### config.mk
export PLATFORM = ihp-sg13g2
export DESIGN_NAME = oserdes_tx_sequencer
export DESIGN_NICKNAME = d
export VERILOG_FILES = /design/src/rtl/oserdes_tx_sequencer.sv
export SDC_FILE = /design/constraint.sdc
export NUM_CORES = 1
export LEC_CHECK = 0
export ABC_AREA = 1
export BUFFER_PORTS_ARGS = -buffer_cell sg13g2_buf_2
export CORE_ASPECT_RATIO = 1.4
export CORE_MARGIN = 18
export CORE_UTILIZATION = 48
export CTS_BUF_LIST = sg13g2_buf_4
export CTS_CLUSTER_SIZE = 6
export DETAILED_ROUTE_END_ITERATION = 12
export PLACE_DENSITY = 0.73
export SLEW_MARGIN = 0
export SYNTH_ARGS = -nofsm -noshare
export SYNTH_HDL_FRONTEND = slang
export SYNTH_SLANG_ARGS = --single-unit
### constraint.sdc
create_clock -name clk -period 1.25 [get_ports clk]
set_clock_uncertainty 0.1 [all_clocks]
set_input_delay 0.0625 -clock clk [delete_from_list [all_inputs] [get_ports clk]]
set_output_delay 0.0625 -clock clk [all_outputs]
set_load 0.05 [all_outputs]
### src/rtl/oserdes_tx_sequencer.sv
// Byte-level transmit sequencer feeding the oserdes8x parallel data input.
// Emits training bursts and idle fill, and frames payload as SOF, stuffed bytes, CRC-8, EOF.
module oserdes_tx_sequencer #(
  parameter int unsigned TRAIN_CYCLES  = 64,
  parameter logic [7:0]  TRAIN_PATTERN = 8'hF0,
  parameter logic [7:0]  IDLE_BYTE     = 8'hBC,
  parameter logic [7:0]  SOF_BYTE      = 8'hFB,
  parameter logic [7:0]  EOF_BYTE      = 8'hFD,
  parameter logic [7:0]  ESC_BYTE      = 8'h7D,
  parameter logic [7:0]  ESC_XOR       = 8'h20
) (
  input  logic        clk,
  input  logic        reset_clkdiv,
  input  logic [7:0]  s_data,
  input  logic        s_valid,
  input  logic        s_last,
  output logic        s_ready,
  input  logic        retrain,
  output logic [7:0]  tx_data,
  output logic        training,
  output logic        busy,
  output logic [15:0] frame_count
);

  localparam int unsigned CW = $clog2(TRAIN_CYCLES + 1);
  localparam logic [CW-1:0] TRAIN_LAST = CW'(TRAIN_CYCLES - 1);

  typedef enum logic [2:0] {
    ST_TRAIN   = 3'd0,
    ST_IDLE    = 3'd1,
    ST_SOF     = 3'd2,
    ST_PAYLOAD = 3'd3,
    ST_CRC     = 3'd4,
    ST_EOF     = 3'd5
  } state_e;

  state_e        state_q, state_d;
  logic [CW-1:0] train_cnt_q, train_cnt_d;
  logic [7:0]    tx_data_q, tx_data_d;
  logic          training_q, training_d;
  logic          busy_q, busy_d;
  logic [15:0]   frame_count_q, frame_count_d;
  logic [7:0]    crc_q, crc_d;
  logic          esc_pending_q, esc_pending_d;
  logic [7:0]    esc_byte_q, esc_byte_d;
  logic          last_q, last_d;
  logic          retrain_pending_q, retrain_pending_d;
  logic          in_frame_s;

  // CRC-8, poly 0x07, MSB-first, one byte per call.
  function automatic logic [7:0] crc8_byte(input logic [7:0] crc, input logic [7:0] d);
    logic [7:0] c;
    c = crc ^ d;
    for (int i = 0; i < 8; i++) begin
      c = c[7] ? ((c << 1) ^ 8'h07) : (c << 1);
    end
    return c;
  endfunction

  function automatic logic needs_esc(input logic [7:0] b);
    return (b == SOF_BYTE) || (b == EOF_BYTE) || (b == ESC_BYTE) || (b == IDLE_BYTE);
  endfunction

  assign in_frame_s = (state_q == ST_SOF) || (state_q == ST_PAYLOAD) ||
                      (state_q == ST_CRC) || (state_q == ST_EOF);
  assign s_ready    = (state_q == ST_PAYLOAD) && !esc_pending_q;

  // Next-state and byte selection for the registered outputs.
  always_comb begin
    state_d           = state_q;
    train_cnt_d       = train_cnt_q;
    tx_data_d         = IDLE_BYTE;
    frame_count_d     = frame_count_q;
    crc_d             = crc_q;
    esc_pending_d     = esc_pending_q;
    esc_byte_d        = esc_byte_q;
    last_d            = last_q;
    retrain_pending_d = retrain_pending_q;

    if (retrain && in_frame_s) begin
      retrain_pending_d = 1'b1;
    end else begin
      retrain_pending_d = retrain_pending_q;
    end

    case (state_q)
      ST_TRAIN: begin
        tx_data_d = TRAIN_PATTERN;
        if (train_cnt_q == TRAIN_LAST) begin
          train_cnt_d = '0;
          state_d     = ST_IDLE;
        end else begin
          train_cnt_d = train_cnt_q + CW'(1);
        end
      end
      ST_IDLE: begin
        tx_data_d = IDLE_BYTE;
        if (retrain || retrain_pending_q) begin
          retrain_pending_d = 1'b0;
          state_d           = ST_TRAIN;
        end else if (s_valid) begin
          state_d = ST_SOF;
        end else begin
          state_d = ST_IDLE;
        end
      end
      ST_SOF: begin
        tx_data_d = SOF_BYTE;
        crc_d     = 8'h00;
        state_d   = ST_PAYLOAD;
      end
      ST_PAYLOAD: begin
        if (esc_pending_q) begin
          tx_data_d     = esc_byte_q;
          esc_pending_d = 1'b0;
          state_d       = last_q ? ST_CRC : ST_PAYLOAD;
        end else if (s_valid) begin
          crc_d  = crc8_byte(crc_q, s_data);
          last_d = s_last;
          if (needs_esc(s_data)) begin
            tx_data_d     = ESC_BYTE;
            esc_pending_d = 1'b1;
            esc_byte_d    = s_data ^ ESC_XOR;
          end else begin
            tx_data_d = s_data;
            state_d   = s_last ? ST_CRC : ST_PAYLOAD;
          end
        end else begin
          tx_data_d = IDLE_BYTE;
        end
      end
      ST_CRC: begin
        if (esc_pending_q) begin
          tx_data_d     = esc_byte_q;
          esc_pending_d = 1'b0;
          state_d       = ST_EOF;
        end else if (needs_esc(crc_q)) begin
          tx_data_d     = ESC_BYTE;
          esc_pending_d = 1'b1;
          esc_byte_d    = crc_q ^ ESC_XOR;
        end else begin
          tx_data_d = crc_q;
          state_d   = ST_EOF;
        end
      end
      ST_EOF: begin
        tx_data_d     = EOF_BYTE;
        frame_count_d = frame_count_q + 16'd1;
        state_d       = ST_IDLE;
      end
      default: begin
        tx_data_d = TRAIN_PATTERN;
        state_d   = ST_TRAIN;
      end
    endcase

    training_d = (state_q == ST_TRAIN);
    busy_d     = in_frame_s;
  end

  // State and output registers; reset aborts any frame in progress.
  always_ff @(posedge clk or posedge reset_clkdiv) begin
    if (reset_clkdiv) begin
      state_q           <= ST_TRAIN;
      train_cnt_q       <= '0;
      tx_data_q         <= TRAIN_PATTERN;
      training_q        <= 1'b1;
      busy_q            <= 1'b0;
      frame_count_q     <= 16'h0000;
      crc_q             <= 8'h00;
      esc_pending_q     <= 1'b0;
      esc_byte_q        <= 8'h00;
      last_q            <= 1'b0;
      retrain_pending_q <= 1'b0;
    end else begin
      state_q           <= state_d;
      train_cnt_q       <= train_cnt_d;
      tx_data_q         <= tx_data_d;
      training_q        <= training_d;
      busy_q            <= busy_d;
      frame_count_q     <= frame_count_d;
      crc_q             <= crc_d;
      esc_pending_q     <= esc_pending_d;
      esc_byte_q        <= esc_byte_d;
      last_q            <= last_d;
      retrain_pending_q <= retrain_pending_d;
    end
  end

  assign tx_data     = tx_data_q;
  assign training    = training_q;
  assign busy        = busy_q;
  assign frame_count = frame_count_q;

endmodule

# Yosys cells after proc, flatten, opt, wreduce, memory -nomap -nowiden
# Index checks and enable logic that the tools add are counted.
[op_classes] shifts=0 order_cmp=0 div_mod_pow=0 n_eq_ne=23 addsub=2 muxes=44 bitwise=12 mul=0 n_reduce_logical=20
[ops] op="$mux W8" count=12
[ops] op="$eq A8 B8 Y1 const B" count=6
[ops] op="$mux W3" count=16
[ops] op="$pmux W8 S5" count=1
[ops] op="$pmux W8 S2" count=2
[ops] op="$not A3 Y3" count=8
[ops] op="$pmux W3 S6" count=1
[ops] op="$add A16 B1 Y16 const B" count=1
[ops] op="$eq A8 B7 Y1 const B" count=2
[ops] op="$logic_or A1 B1 Y1" count=10
[ops] op="$ne A3 B3 Y1 const B" count=3
[ops] op="$mux W1" count=8
[ops] op="$xor A8 B8 Y8" count=1
[ops] op="$add A7 B1 Y7 const B" count=1
[ops] op="$eq A7 B6 Y1 const B" count=1
[ops] op="$mux W7" count=1
[ops] op="$eq A3 B2 Y1 const B" count=2
[ops] op="$eq A3 B3 Y1 const B" count=2
[ops] op="$ne A2 B1 Y1 const B" count=3
[ops] op="$ne A2 B2 Y1 const B" count=3
[ops] op="$reduce_and A3 Y1" count=2
[ops] op="$reduce_and A6 Y1" count=1
[ops] op="$mux W2" count=2
[ops] op="$reduce_and A4 Y1" count=1
[ops] op="7 further kinds" count=11
[totals] mem_bits_rw=0 reg_bits=55 n_memories=0 latchBits=0 in_bits=13 mem_bits_ro=0 elab_cells=112

# Longest topological paths before layout
# Gate-level depths: netlist of the first run.
[logic_depth] depth_word=20 depth_mapped=11

# Worst setup path after synthesis of the first run
# Ideal clock, no wire load.
[synth_timing] kind="register -> register" start="register frame_count_q[0] (netlist: frame_count[0])" end="register frame_count_q[14] (netlist: frame_count[14])" synth_period_minus_slack_ns=1.465 arrival_time_ns=1.242 path_stages_with_launch=9 required_time_ns=1.027 slack_ns=-0.215 path_cell_list="dfrbpq_1 > nand2_2 > nor2_2 > nand4_1 > nor3_2 > nand4_1 > nor2_1 > nand2_1 > a21oi_1"
[synth_via] elab_chain_len=1
[synth_lines] element="start, declared" line_no="42" text="logic [15:0] frame_count_q, frame_count_d;"
[synth_lines] element="start signal, assigned" line_no="181" text="frame_count_q <= frame_count_d;"
[synth_lines] element="$add A16 B1 Y16" line_no="148" text="frame_count_d = frame_count_q + 16'd1;"
# No other way between the ends.
# A chain may end at the register's enable or synchronous reset.

# Worst setup path after layout of the first run
[layout_timing] start="register frame_count_q[1] (netlist: frame_count[1])" end="register frame_count_q[15] (netlist: frame_count[15])"
# Same word-level chain as after synthesis.

==> impl_results.md, run 1 <==
* Status: finished with violations
* Failing checks: negative setup slack
* Total gr overflow at 0
* HPWL after DPL at roughly 7500 um
* Cells along the critical path: nand2_2 > nor2_2 > nand4_1 > nor3_2 > nand4_1 > buf_2 > nor3_2 > xnor2_1
* DRT Wirelength at 10200 um
* Syn-to-layout area delta at 30.0%
* Most common cell in the netlist: dfrbpq_1
* Initial core utilization at 0.497
* Placement Setup Slack at -55.3 ps
* Yosys reg bits at 55
* Crit path time final at about 1300 ps
* CTS sink cnt at 55
* Vias at around 2500
* Final Util at 0.646
* Cell count after synthesis at between 200 and 300
* Post-DP Area at just under 6000 um2
* Non-Filler Instances at roughly 450
* Port Buffer Count at 39
* Post-synthesis cell type count at 25
* Tot Pwr at approximately 4.0 mW
* Placed Instances at 394
* CP required at 1250 ps
* Commonest cells in the synthesized netlist: dfrbpq_1 (55), inv_1 (35), o21ai_1 (34), xnor2_1 (28), nand2_1 (27)
* Final nets at 454
* Avg Cell Area, Syn at 16.8 um2
* Power density cells at just over 600 nW/um2
* Share of the synthesized area in the top cell type at 0.541
* Period utilization at 1.06
* Total number of yosys warnings at 1
* Leakage power at roughly 260 nW
* Worst-margin pin slew at between 200 and 300 ps
* Main synth FF type: dfrbpq_1
* CP Buf/Inv Count at 1
* Bufs on Longest Clock Path at 2
* Slowest CP cell: dfrbpq_2
* Total negative slack at -168 ps
* Hold wc startpoint: s_data[2]
* Detail Route Antenna Nets at 0
* Min-Delay Endpoint: esc_byte_q[2]$_DFFE_PP0P_
* Iteration-0 DRC Markers at around 180
* Top cells by area, synth: dfrbpq_1 (54%), xnor2_1 (8.2%), o21ai_1 (6.2%)
* Setup WS post-layout at -68.9 ps
* Synthesized cell area at around 5000 um2
* Reg2Reg Depth at 8
* Worst Setup End Kind: flip-flop
* Ant. Diodes at 0
* Hold Fails Final Rpt at 0
* IO Pins at 40
* CP arrival at around 1300 ps
* RSZ-0062 raised after global routing: true
* Net Count, Synth at about 300
* WS Path Type: flip-flop to flip-flop
* Maximum vdd drop at about 6000 uV
* Worst hold stages at 3
* Final setup fails at 8
* Reg2reg end: frame_count[15]$_DFFE_PP0P_
* RR Startpoint: frame_count[1]$_DFFE_PP0P_
* Crit-path leading delay family: simple AND/OR/NAND/NOR gates
* Avg WL per Cell at 22.8 um
* Worst slew margin at 0.883
* Site Rows at 31
* CTS tree: done
* Hold crit path type: primary input to flip-flop
* Max-cap viol count at 0
* Final max-slew violation count at 0
* Core ar. at roughly 10000 um2
* Sequential cell area fraction in the yosys report at 0.541
* Worst-path fanout max at 3
* Reg-to-reg setup timing slack at -70 ps
* Clk slew on worst S/H paths at 50 ps
* Crit start category: flip-flop
* First-pass GRT wire length at roughly 16000 um
* Max incr delay on CP at 200 ps
* DIE HEIGHT at approximately 160 um
* Fin area at between 6000 and 7000 um2
* Gr usage total at 0.0735
* CTS Root Cell: buf_4
* Gpl congestion at a little under 0.5
* Max-fanout violation count at 0
* Vias in the first global route at between 2000 and 2500
* Cell taking the most area after synthesis: dfrbpq_1
* Largest net degree at the start of global routing at 9
* DR pass1 iterations at 4
* N_taps at 0
* Total CTS buffers at 9
* FMAX at 0.758 GHz
* Final hold slack at roughly 37 ps
* Insertion delay to the later sink of the worst-skew pair at around 240 ps
* Die span in x at 122 um
* DRC at 0
* Share of layout cells above drive strength 1 at 0.238
* Vias per cell at approximately 5.7
* H-tree depth at 3
* Initial antenna violation count at 0
* Die area at between 15000 and 20000 um2
## tightest hold or removal path, delay by kind of cell
kind	cells	cell delay [ps]
compound gates	2	160
buf+inv	1	110
## sequential cells by signal (all words and copies together), names as in the netlist
signal	flops
state_q	3
training	1
tx_data	8
train_cnt_q	7
busy	1
crc_q	8
frame_count	16
last_q	1
esc_pending_q	1
esc_byte_q	8
retrain_pending_q	1
## placed cells by master, fill, tap and decap left out, types with 4 or more instances in the layout
cell and instances:
buf_4 10, nor2_1 16, o21ai_1 34, xnor2_1 28
buf_8 6, buf_2 44, nand4_1 7, buf_1 74
nor2b_1 5, xor2_1 8, dfrbpq_2 9, nor3_2 4
dfrbpq_1 46, inv_1 38, nand2_1 24, a21oi_2 4
a21oi_1 19, dlygate4sd3_1 8, a22oi_1 8, nor2_2 9
nand3_1 11, nand2_2 8, inv_2 6, nor3_1 4
## routing by layer
| layer | wire (um) | track usage | share of wire |
|---|---|---|---|
| Metal3 | 3700 | 0.0968 | 0.36 |
| Metal2 | 5970 | 0.208 | 0.59 |
| Metal4 | 515 | 0.000241 | 0.051 |
| Metal5 | 0 | 0 | 0 |
## final cells by class
class	instances	area (um2)
fill	517	3540
sequential	55	2710
multi-input combinational	199	2080
timing repair buffer	136	1270
inverter	40	245
clock buffer	9	131
clock inverter	7	38.1
## cells by family after synthesis
family / synth area share
simple gates: 0.168
compound gates: 0.132
flops: 0.541
buf+inv: 0.0536
xor+xnor: 0.105
## power by group
group          internal (mW)  switching, mW  total, mW
clock                  0.283          0.380      0.663
sequential              2.61         0.0875       2.70
combinational          0.294          0.367      0.661
total                   3.19          0.834       4.03
## repair_timing
action	CTS	global route
hold buffers	11	0
resized for setup	7	29
setup buffers	15	18
pin swaps	7	28
hold endpoints to repair	14	0
setup endpoints to repair	12	34
## worst max path at each step
stage / start / endpoint / slack (ps) / cells past startpoint
finish: frame_count[1]$_DFFE_PP0P_ / frame_count[15]$_DFFE_PP0P_ / -70 / 8
CTS: frame_count[1]$_DFFE_PP0P_ / frame_count[15]$_DFFE_PP0P_ / -30 / 8
global placement: state_q[1]$_DFFE_PP0P_ / tx_data[0]$_DFF_PP0_ / 0.4 / 8
detailed placement: state_q[0]$_DFFE_PP0P_ / frame_count[14]$_DFFE_PP0P_ / -60 / 7
global route: frame_count[1]$_DFFE_PP0P_ / frame_count[15]$_DFFE_PP0P_ / -170 / 8
floorplan: frame_count[0]$_DFFE_PP0P_ / frame_count[14]$_DFFE_PP0P_ / -120 / 8
(Power assumes the default switching activity.)
==> run 2, diff against run 1 <==
Settings changed: BUFFER_PORTS_ARGS -buffer_cell sg13g2_buf_2 to -buffer_cell sg13g2_buf_4, SETUP_SLACK_MARGIN set to 0.4.
==> run 2 against run 1 <==
Compared with the run above:
- the flow finishes with violations (negative hold slack, negative setup slack)
- clock power grew 3.5%
- clock-buffer cell count did not move
- register-to-register slack worse by 20 ps
- global-route usage grew 0.99 points
- combinational power increased by 21%
- via count increased by 12%
- sequential share of layout area down 5.8 points
- setup slack got worse by 20 ps
- core utilization increased by 11 points
- routed wire length up 19%
- sequential power about the same
- non-clock buffer count is 47 higher
==> impl_results.md, run 2 (same netlist as run 1, synthesis figures left out) <==
* Status: finished with violations
* Failing checks: negative hold slack, negative setup slack
* HPWL after DPL at approximately 7400 um
* DR pass1 iterations at 4
* Vias at 2851
* Total CTS buffers at 9
* FMAX at between 0.7 and 0.8 GHz
* Final max-slew violation count at 0
* Placement Setup Slack at -46.0 ps
* DRT Wirelength at 12100 um
* First-pass GRT wire length at ~18000 um
* Vias in the first global route at 2757
* Avg WL per Cell at approximately 24 um
* N_taps at 0
* Commonest non-fill, non-tap cell in the layout: buf_1
* Detail Route Antenna Nets at 0
* Cts-stage hold buffer count at 9
* Non-Filler Instances at between 400 and 500
* Initial core utilization at 0.497
* Crit start category: flip-flop
* Placed Instances at 388
* Gr usage total at 0.0834
* Ant. Diodes at 0
* Worst Setup End Kind: flip-flop
* H-tree depth at 3
* Metal4 WL at between 900 and 1000 um
* WS Path Type: flip-flop to flip-flop
* Largest net degree at the start of global routing at 9
* DIE HEIGHT at 156 um
* Syn-to-layout area delta at 51.4%
* Crit path time final at around 1300 ps
* Max-cap viol count at 0
* Insertion delay to the later sink of the worst-skew pair at 240 ps
* Clk slew on worst S/H paths at about 60 ps
* Port Buffer Count at 39
* CTS tree: done
* RSZ-0062 raised after global routing: true
* Worst slew margin at 0.909
* Final hold slack at -35.1 ps
* Iteration-0 DRC Markers at 289
* Gpl congestion at 0.493
* Core ar. at about 10000 um2
* Share of layout cells above drive strength 1 at 0.367
* Max reg flops at 16
* Max-fanout violation count at 0
* Hold Fails Final Rpt at 1
* Final setup fails at 20
* Site Rows at 31
* Final nets at around 500
* Period utilization at 1.07
* CTS Root Cell: buf_4
* Metal3 WL post-DR at about 4400 um
* Worst-margin pin slew at between 200 and 250 ps
* Wl on Metal2 at 6680 um
* Crit-path leading delay family: simple AND/OR/NAND/NOR gates
* Initial antenna violation count at 0
* CP required at ~1300 ps
* Cells along the critical path: nand2_2 > nor2_2 > nand4_1 > nor3_2 > nand4_1 > buf_2 > nor3_2 > xnor2_1
* Vias per cell at between 5 and 6
* Power density cells at 557 nW/um2
* CP arrival at 1350 ps
* Most frequent cells in the layout: buf_1 (82), dfrbpq_1 (42), buf_4 (41), inv_1 (35), o21ai_1 (34)
* Max incr delay on CP at about 200 ps
* CP Buf/Inv Count at 1
* Total negative slack at -794 ps
* Die span in x at 122 um
* CTS sink cnt at 55
* Hold crit path type: primary input to flip-flop
* Slowest CP cell: dfrbpq_2
* Total gr overflow at 0
* IO Pins at 40
* Die area at 19100 um2
* DRC at 0
* Maximum vdd drop at between 7000 and 8000 uV
* Worst-path fanout max at 3
* Bufs on Longest Clock Path at 2
* Leakage power at about 230 nW
* Setup WS post-layout at -89.4 ps
-- run 2: cell count changes in the layout (fill, tap and decap cells not counted), sizes merged --
cell         previous run  this run
buf                   134       183
dlygate4sd2             3         0
dlygate4sd3             8         9
-- run 2: stage by stage --
step / instance area, um2 / power, mW / util
finish: 7540 / 4.20 / 0.753
global placement: 6000 / 3.33 / 0.599
detailed placement: 6000 / 3.34 / 0.599
floorplan: 5060 / 3.13 / -
CTS: 7180 / 4.13 / 0.717
global route: 7540 / 4.36 / 0.753
-- run 2: routing by layer --
layer   GRT usage  vias up  part of all wire
Metal5          0        -           0.00075
Metal3      0.110      148              0.37
Metal1          -     1414                 -
Metal4    0.00627        6             0.078
Metal2      0.230     1283              0.55
-- run 2: worst min-delay path: cells and delay by family --
family | cells | cell delay (ps)
simple gates | 2 | 160
buf+inv | 1 | 60
-- run 2: cell type report --
type | instances | area, um2
Clock buffer | 9 | 131
Multi-Input combinational cell | 199 | 2200
Inverter | 40 | 265
Timing Repair Buffer | 183 | 2190
Sequential cell | 55 | 2720
Fill cell | 393 | 2480
Clock inverter | 7 | 38.1
-- run 2: repair_timing --
action                                  CTS  global route
endpoints found under the hold margin    16             1
endpoints found under the setup margin   56            62
pin swaps                                44            38
setup buffers                            62            18
gates resized for setup                  77            45
-- run 2: final timing paths --
kind,startpoint,end,slack (ps),cells past startpoint
min in group asynchronous,reset_clkdiv,frame_count[9]$_DFFE_PP0P_,90,3
min,retrain,retrain_pending_q$_DFF_PP0_,-40,3
max in group asynchronous,reset_clkdiv,frame_count[10]$_DFFE_PP0P_,580,3
max reg2reg,frame_count[0]$_DFFE_PP0P_,frame_count[15]$_DFFE_PP0P_,-90,8
min reg2reg,train_cnt_q[6]$_DFFE_PP0P_,train_cnt_q[6]$_DFFE_PP0P_,190,2
max,frame_count[0]$_DFFE_PP0P_,frame_count[15]$_DFFE_PP0P_,-90,8
-- run 2: power by group --
| group | switching (mW) | internal (mW) |
|---|---|---|
| logic | 0.413 | 0.389 |
| clock network | 0.403 | 0.283 |
| registers | 0.0940 | 2.61 |
==> run 3, diff against run 2 <==
Settings changed: RECOVER_POWER set to 100.
==> run 3 against run 2 <==
Compared with the run above:
- core utilization fell by 0.63 points
- the flow still finishes with violations (negative hold slack, negative setup slack)
- critical endpoint unchanged
- combinational power shrank 4.1%
- routed wire length decreased by 0.52%
- setup slack worse by 7.3 ps
- largest power group unchanged
- cell count is the same
==> impl_results.md, run 3 (same netlist as run 1, synthesis figures left out) <==
* Status: finished with violations
* Failing checks: negative hold slack, negative setup slack
* Clk slew on worst S/H paths at approximately 60 ps
* Worst hold stages at 3
* Metal4 WL at approximately 1000 um
* Gpl congestion at between 0.4 and 0.5
* Max Used Layer: Metal5
* Cells along the critical path: nand2_2 > nor2_2 > nand4_1 > nor3_2 > nand4_1 > buf_2 > nor3_2 > xnor2_1
* First-pass GRT wire length at ~18000 um
* Maximum vdd drop at ~8000 uV
* FMAX at around 0.74 GHz
* Post-DP Area at about 6000 um2
* Non-Filler Instances at roughly 490
* Max reg flops at 16
* Reg power frac at 0.650
* Vias per cell at about 5.8
* Max incr delay on CP at approximately 200 ps
* CP required at around 1300 ps
* IO Pins at 40
* Filler cell count in the final layout at 403
* Max-fanout violation count at 0
* Wl on Metal2 at 6560 um
* Logic pwr share at 0.185
* WS Path Type: flip-flop to flip-flop
* Fin area at 7470 um2
* N_taps at 0
* DRT Wirelength at between 10000 and 15000 um
* Most frequent cells in the layout: buf_1 (92), dfrbpq_1 (42), inv_1 (36), o21ai_1 (34), buf_4 (32)
* Gr usage total at 0.0834
* Final nets at between 500 and 600
* Detail Route Antenna Nets at 0
* Hold Fails Final Rpt at 1
* H-tree depth at 3
* CTS Root Cell: buf_4
* Worst Setup End Kind: flip-flop
* Worst-path fanout max at 3
* Final max-slew violation count at 0
* Placed Instances at ~390
* Final Util at 0.746
* Reg2Reg Depth at 8
* CTS sink cnt at 55
* HPWL after DPL at ~7400 um
* Leakage power at roughly 230 nW
* Slowest CP cell: dfrbpq_2
* DRC at 0
* Avg WL per Cell at between 20 and 25 um
* Worst slew margin at 0.905
* Hold crit path type: primary input to flip-flop
* CTS tree: done
* Commonest non-fill, non-tap cell in the layout: buf_1
* Site Rows at 31
* Net switching power at ~0.91 mW
* Insertion delay to the later sink of the worst-skew pair at between 200 and 250 ps
* Ant. Diodes at 0
* Port Buffer Count at 39
* Vias in the first global route at around 2800
* Bufs on Longest Clock Path at 2
* Final hold slack at -32.7 ps
* Largest net degree at the start of global routing at 9
* Period utilization at 1.08
* Die span in x at 122 um
* Total CTS buffers at 9
* RSZ-0062 raised after global routing: true
* Worst-margin pin slew at 237 ps
* Crit start category: flip-flop
* Final setup fails at 20
* Max-cap viol count at 0
* Metal3 WL post-DR at about 4400 um
* CP arrival at about 1400 ps
* Syn-to-layout area delta at 50.1%
* Total gr overflow at 0
* Crit path time final at between 1000 and 1500 ps
* Placement Setup Slack at -46.0 ps
* Iteration-0 DRC Markers at 307
* DR pass1 iterations at 5
* Cts-stage hold buffer count at 9
* Setup WS post-layout at -96.8 ps
* Die area at around 19000 um2
* Initial antenna violation count at 0
* Clk pwr share at 0.165
* DIE HEIGHT at 156 um
* Internal Power at between 3 and 4 mW
* Share of layout cells above drive strength 1 at 0.343
* Power density cells at roughly 560 nW/um2
* Switching share of power at 0.218
* Vias at between 2000 and 3000
* Core ar. at 10000 um2
* Initial core utilization at 0.497
run 3: power by group through the flow:
stage / sequential, mW / combinational (mW) / clock (mW)
floorplan: 2.76 / 0.376 / 0
global placement: 2.73 / 0.600 / 0
detailed placement: 2.73 / 0.613 / 0
CTS: 2.70 / 0.746 / 0.686
global route: 2.71 / 0.844 / 0.770
finish: 2.71 / 0.769 / 0.686
run 3: cell type report:
class | count | area [um2] | share of cell area
clock buffers | 9 | 131 | 0.0175
flip-flops and latches | 55 | 2720 | 0.364
inverters | 40 | 263 | 0.0352
repair buffers | 183 | 2120 | 0.284
multi-input cells | 199 | 2200 | 0.294
clock inverters | 7 | 38.1 | 0.00510
run 3: final timing paths:
kind	startpoint	endpoint	slack, ps
worst max-delay path	frame_count[1]$_DFFE_PP0P_	frame_count[15]$_DFFE_PP0P_	-100
worst min register to register	train_cnt_q[6]$_DFFE_PP0P_	train_cnt_q[6]$_DFFE_PP0P_	190
min in group asynchronous	reset_clkdiv	frame_count[9]$_DFFE_PP0P_	290
max in group asynchronous	reset_clkdiv	frame_count[2]$_DFFE_PP0P_	360
worst min-delay path	retrain	retrain_pending_q$_DFF_PP0_	-30
worst max register to register	frame_count[1]$_DFFE_PP0P_	frame_count[15]$_DFFE_PP0P_	-100
run 3: timing repair:
item | 4_1_cts | 5_1_grt
setup endpoints to repair | 56 | 62
endpoints found under the hold margin | 16 | 1
gates cloned | 0 | 0
resized for setup | 77 | 45
pin swaps | 44 | 38
setup buffers | 62 | 18
run 3: worst max-delay path: cells and delay by family, from the launching register on:
kind	cells	cell delay, ps
DFF	1	200
and+or+nand+nor	6	690
xor gates and xnor gates	1	120
buffers and inverters	1	120
run 3: per-layer routing:
metal   vias to the layer above  GRT usage
Metal4                        7    0.00627
Metal2                     1292      0.230
Metal5                        -          0
Metal3                      151      0.110
Metal1                     1415          -
run 3: metrics by stage:
stage,power (mW),hold WS [ps],TNS [ps]
after global placement,3.33,151,0
after floorplan,3.13,76.7,-687
after detailed placement,3.34,160,-76.4
after global routing,4.32,-44.9,-2550
final,4.16,-32.7,-616
after CTS,4.13,-44.5,-7.09
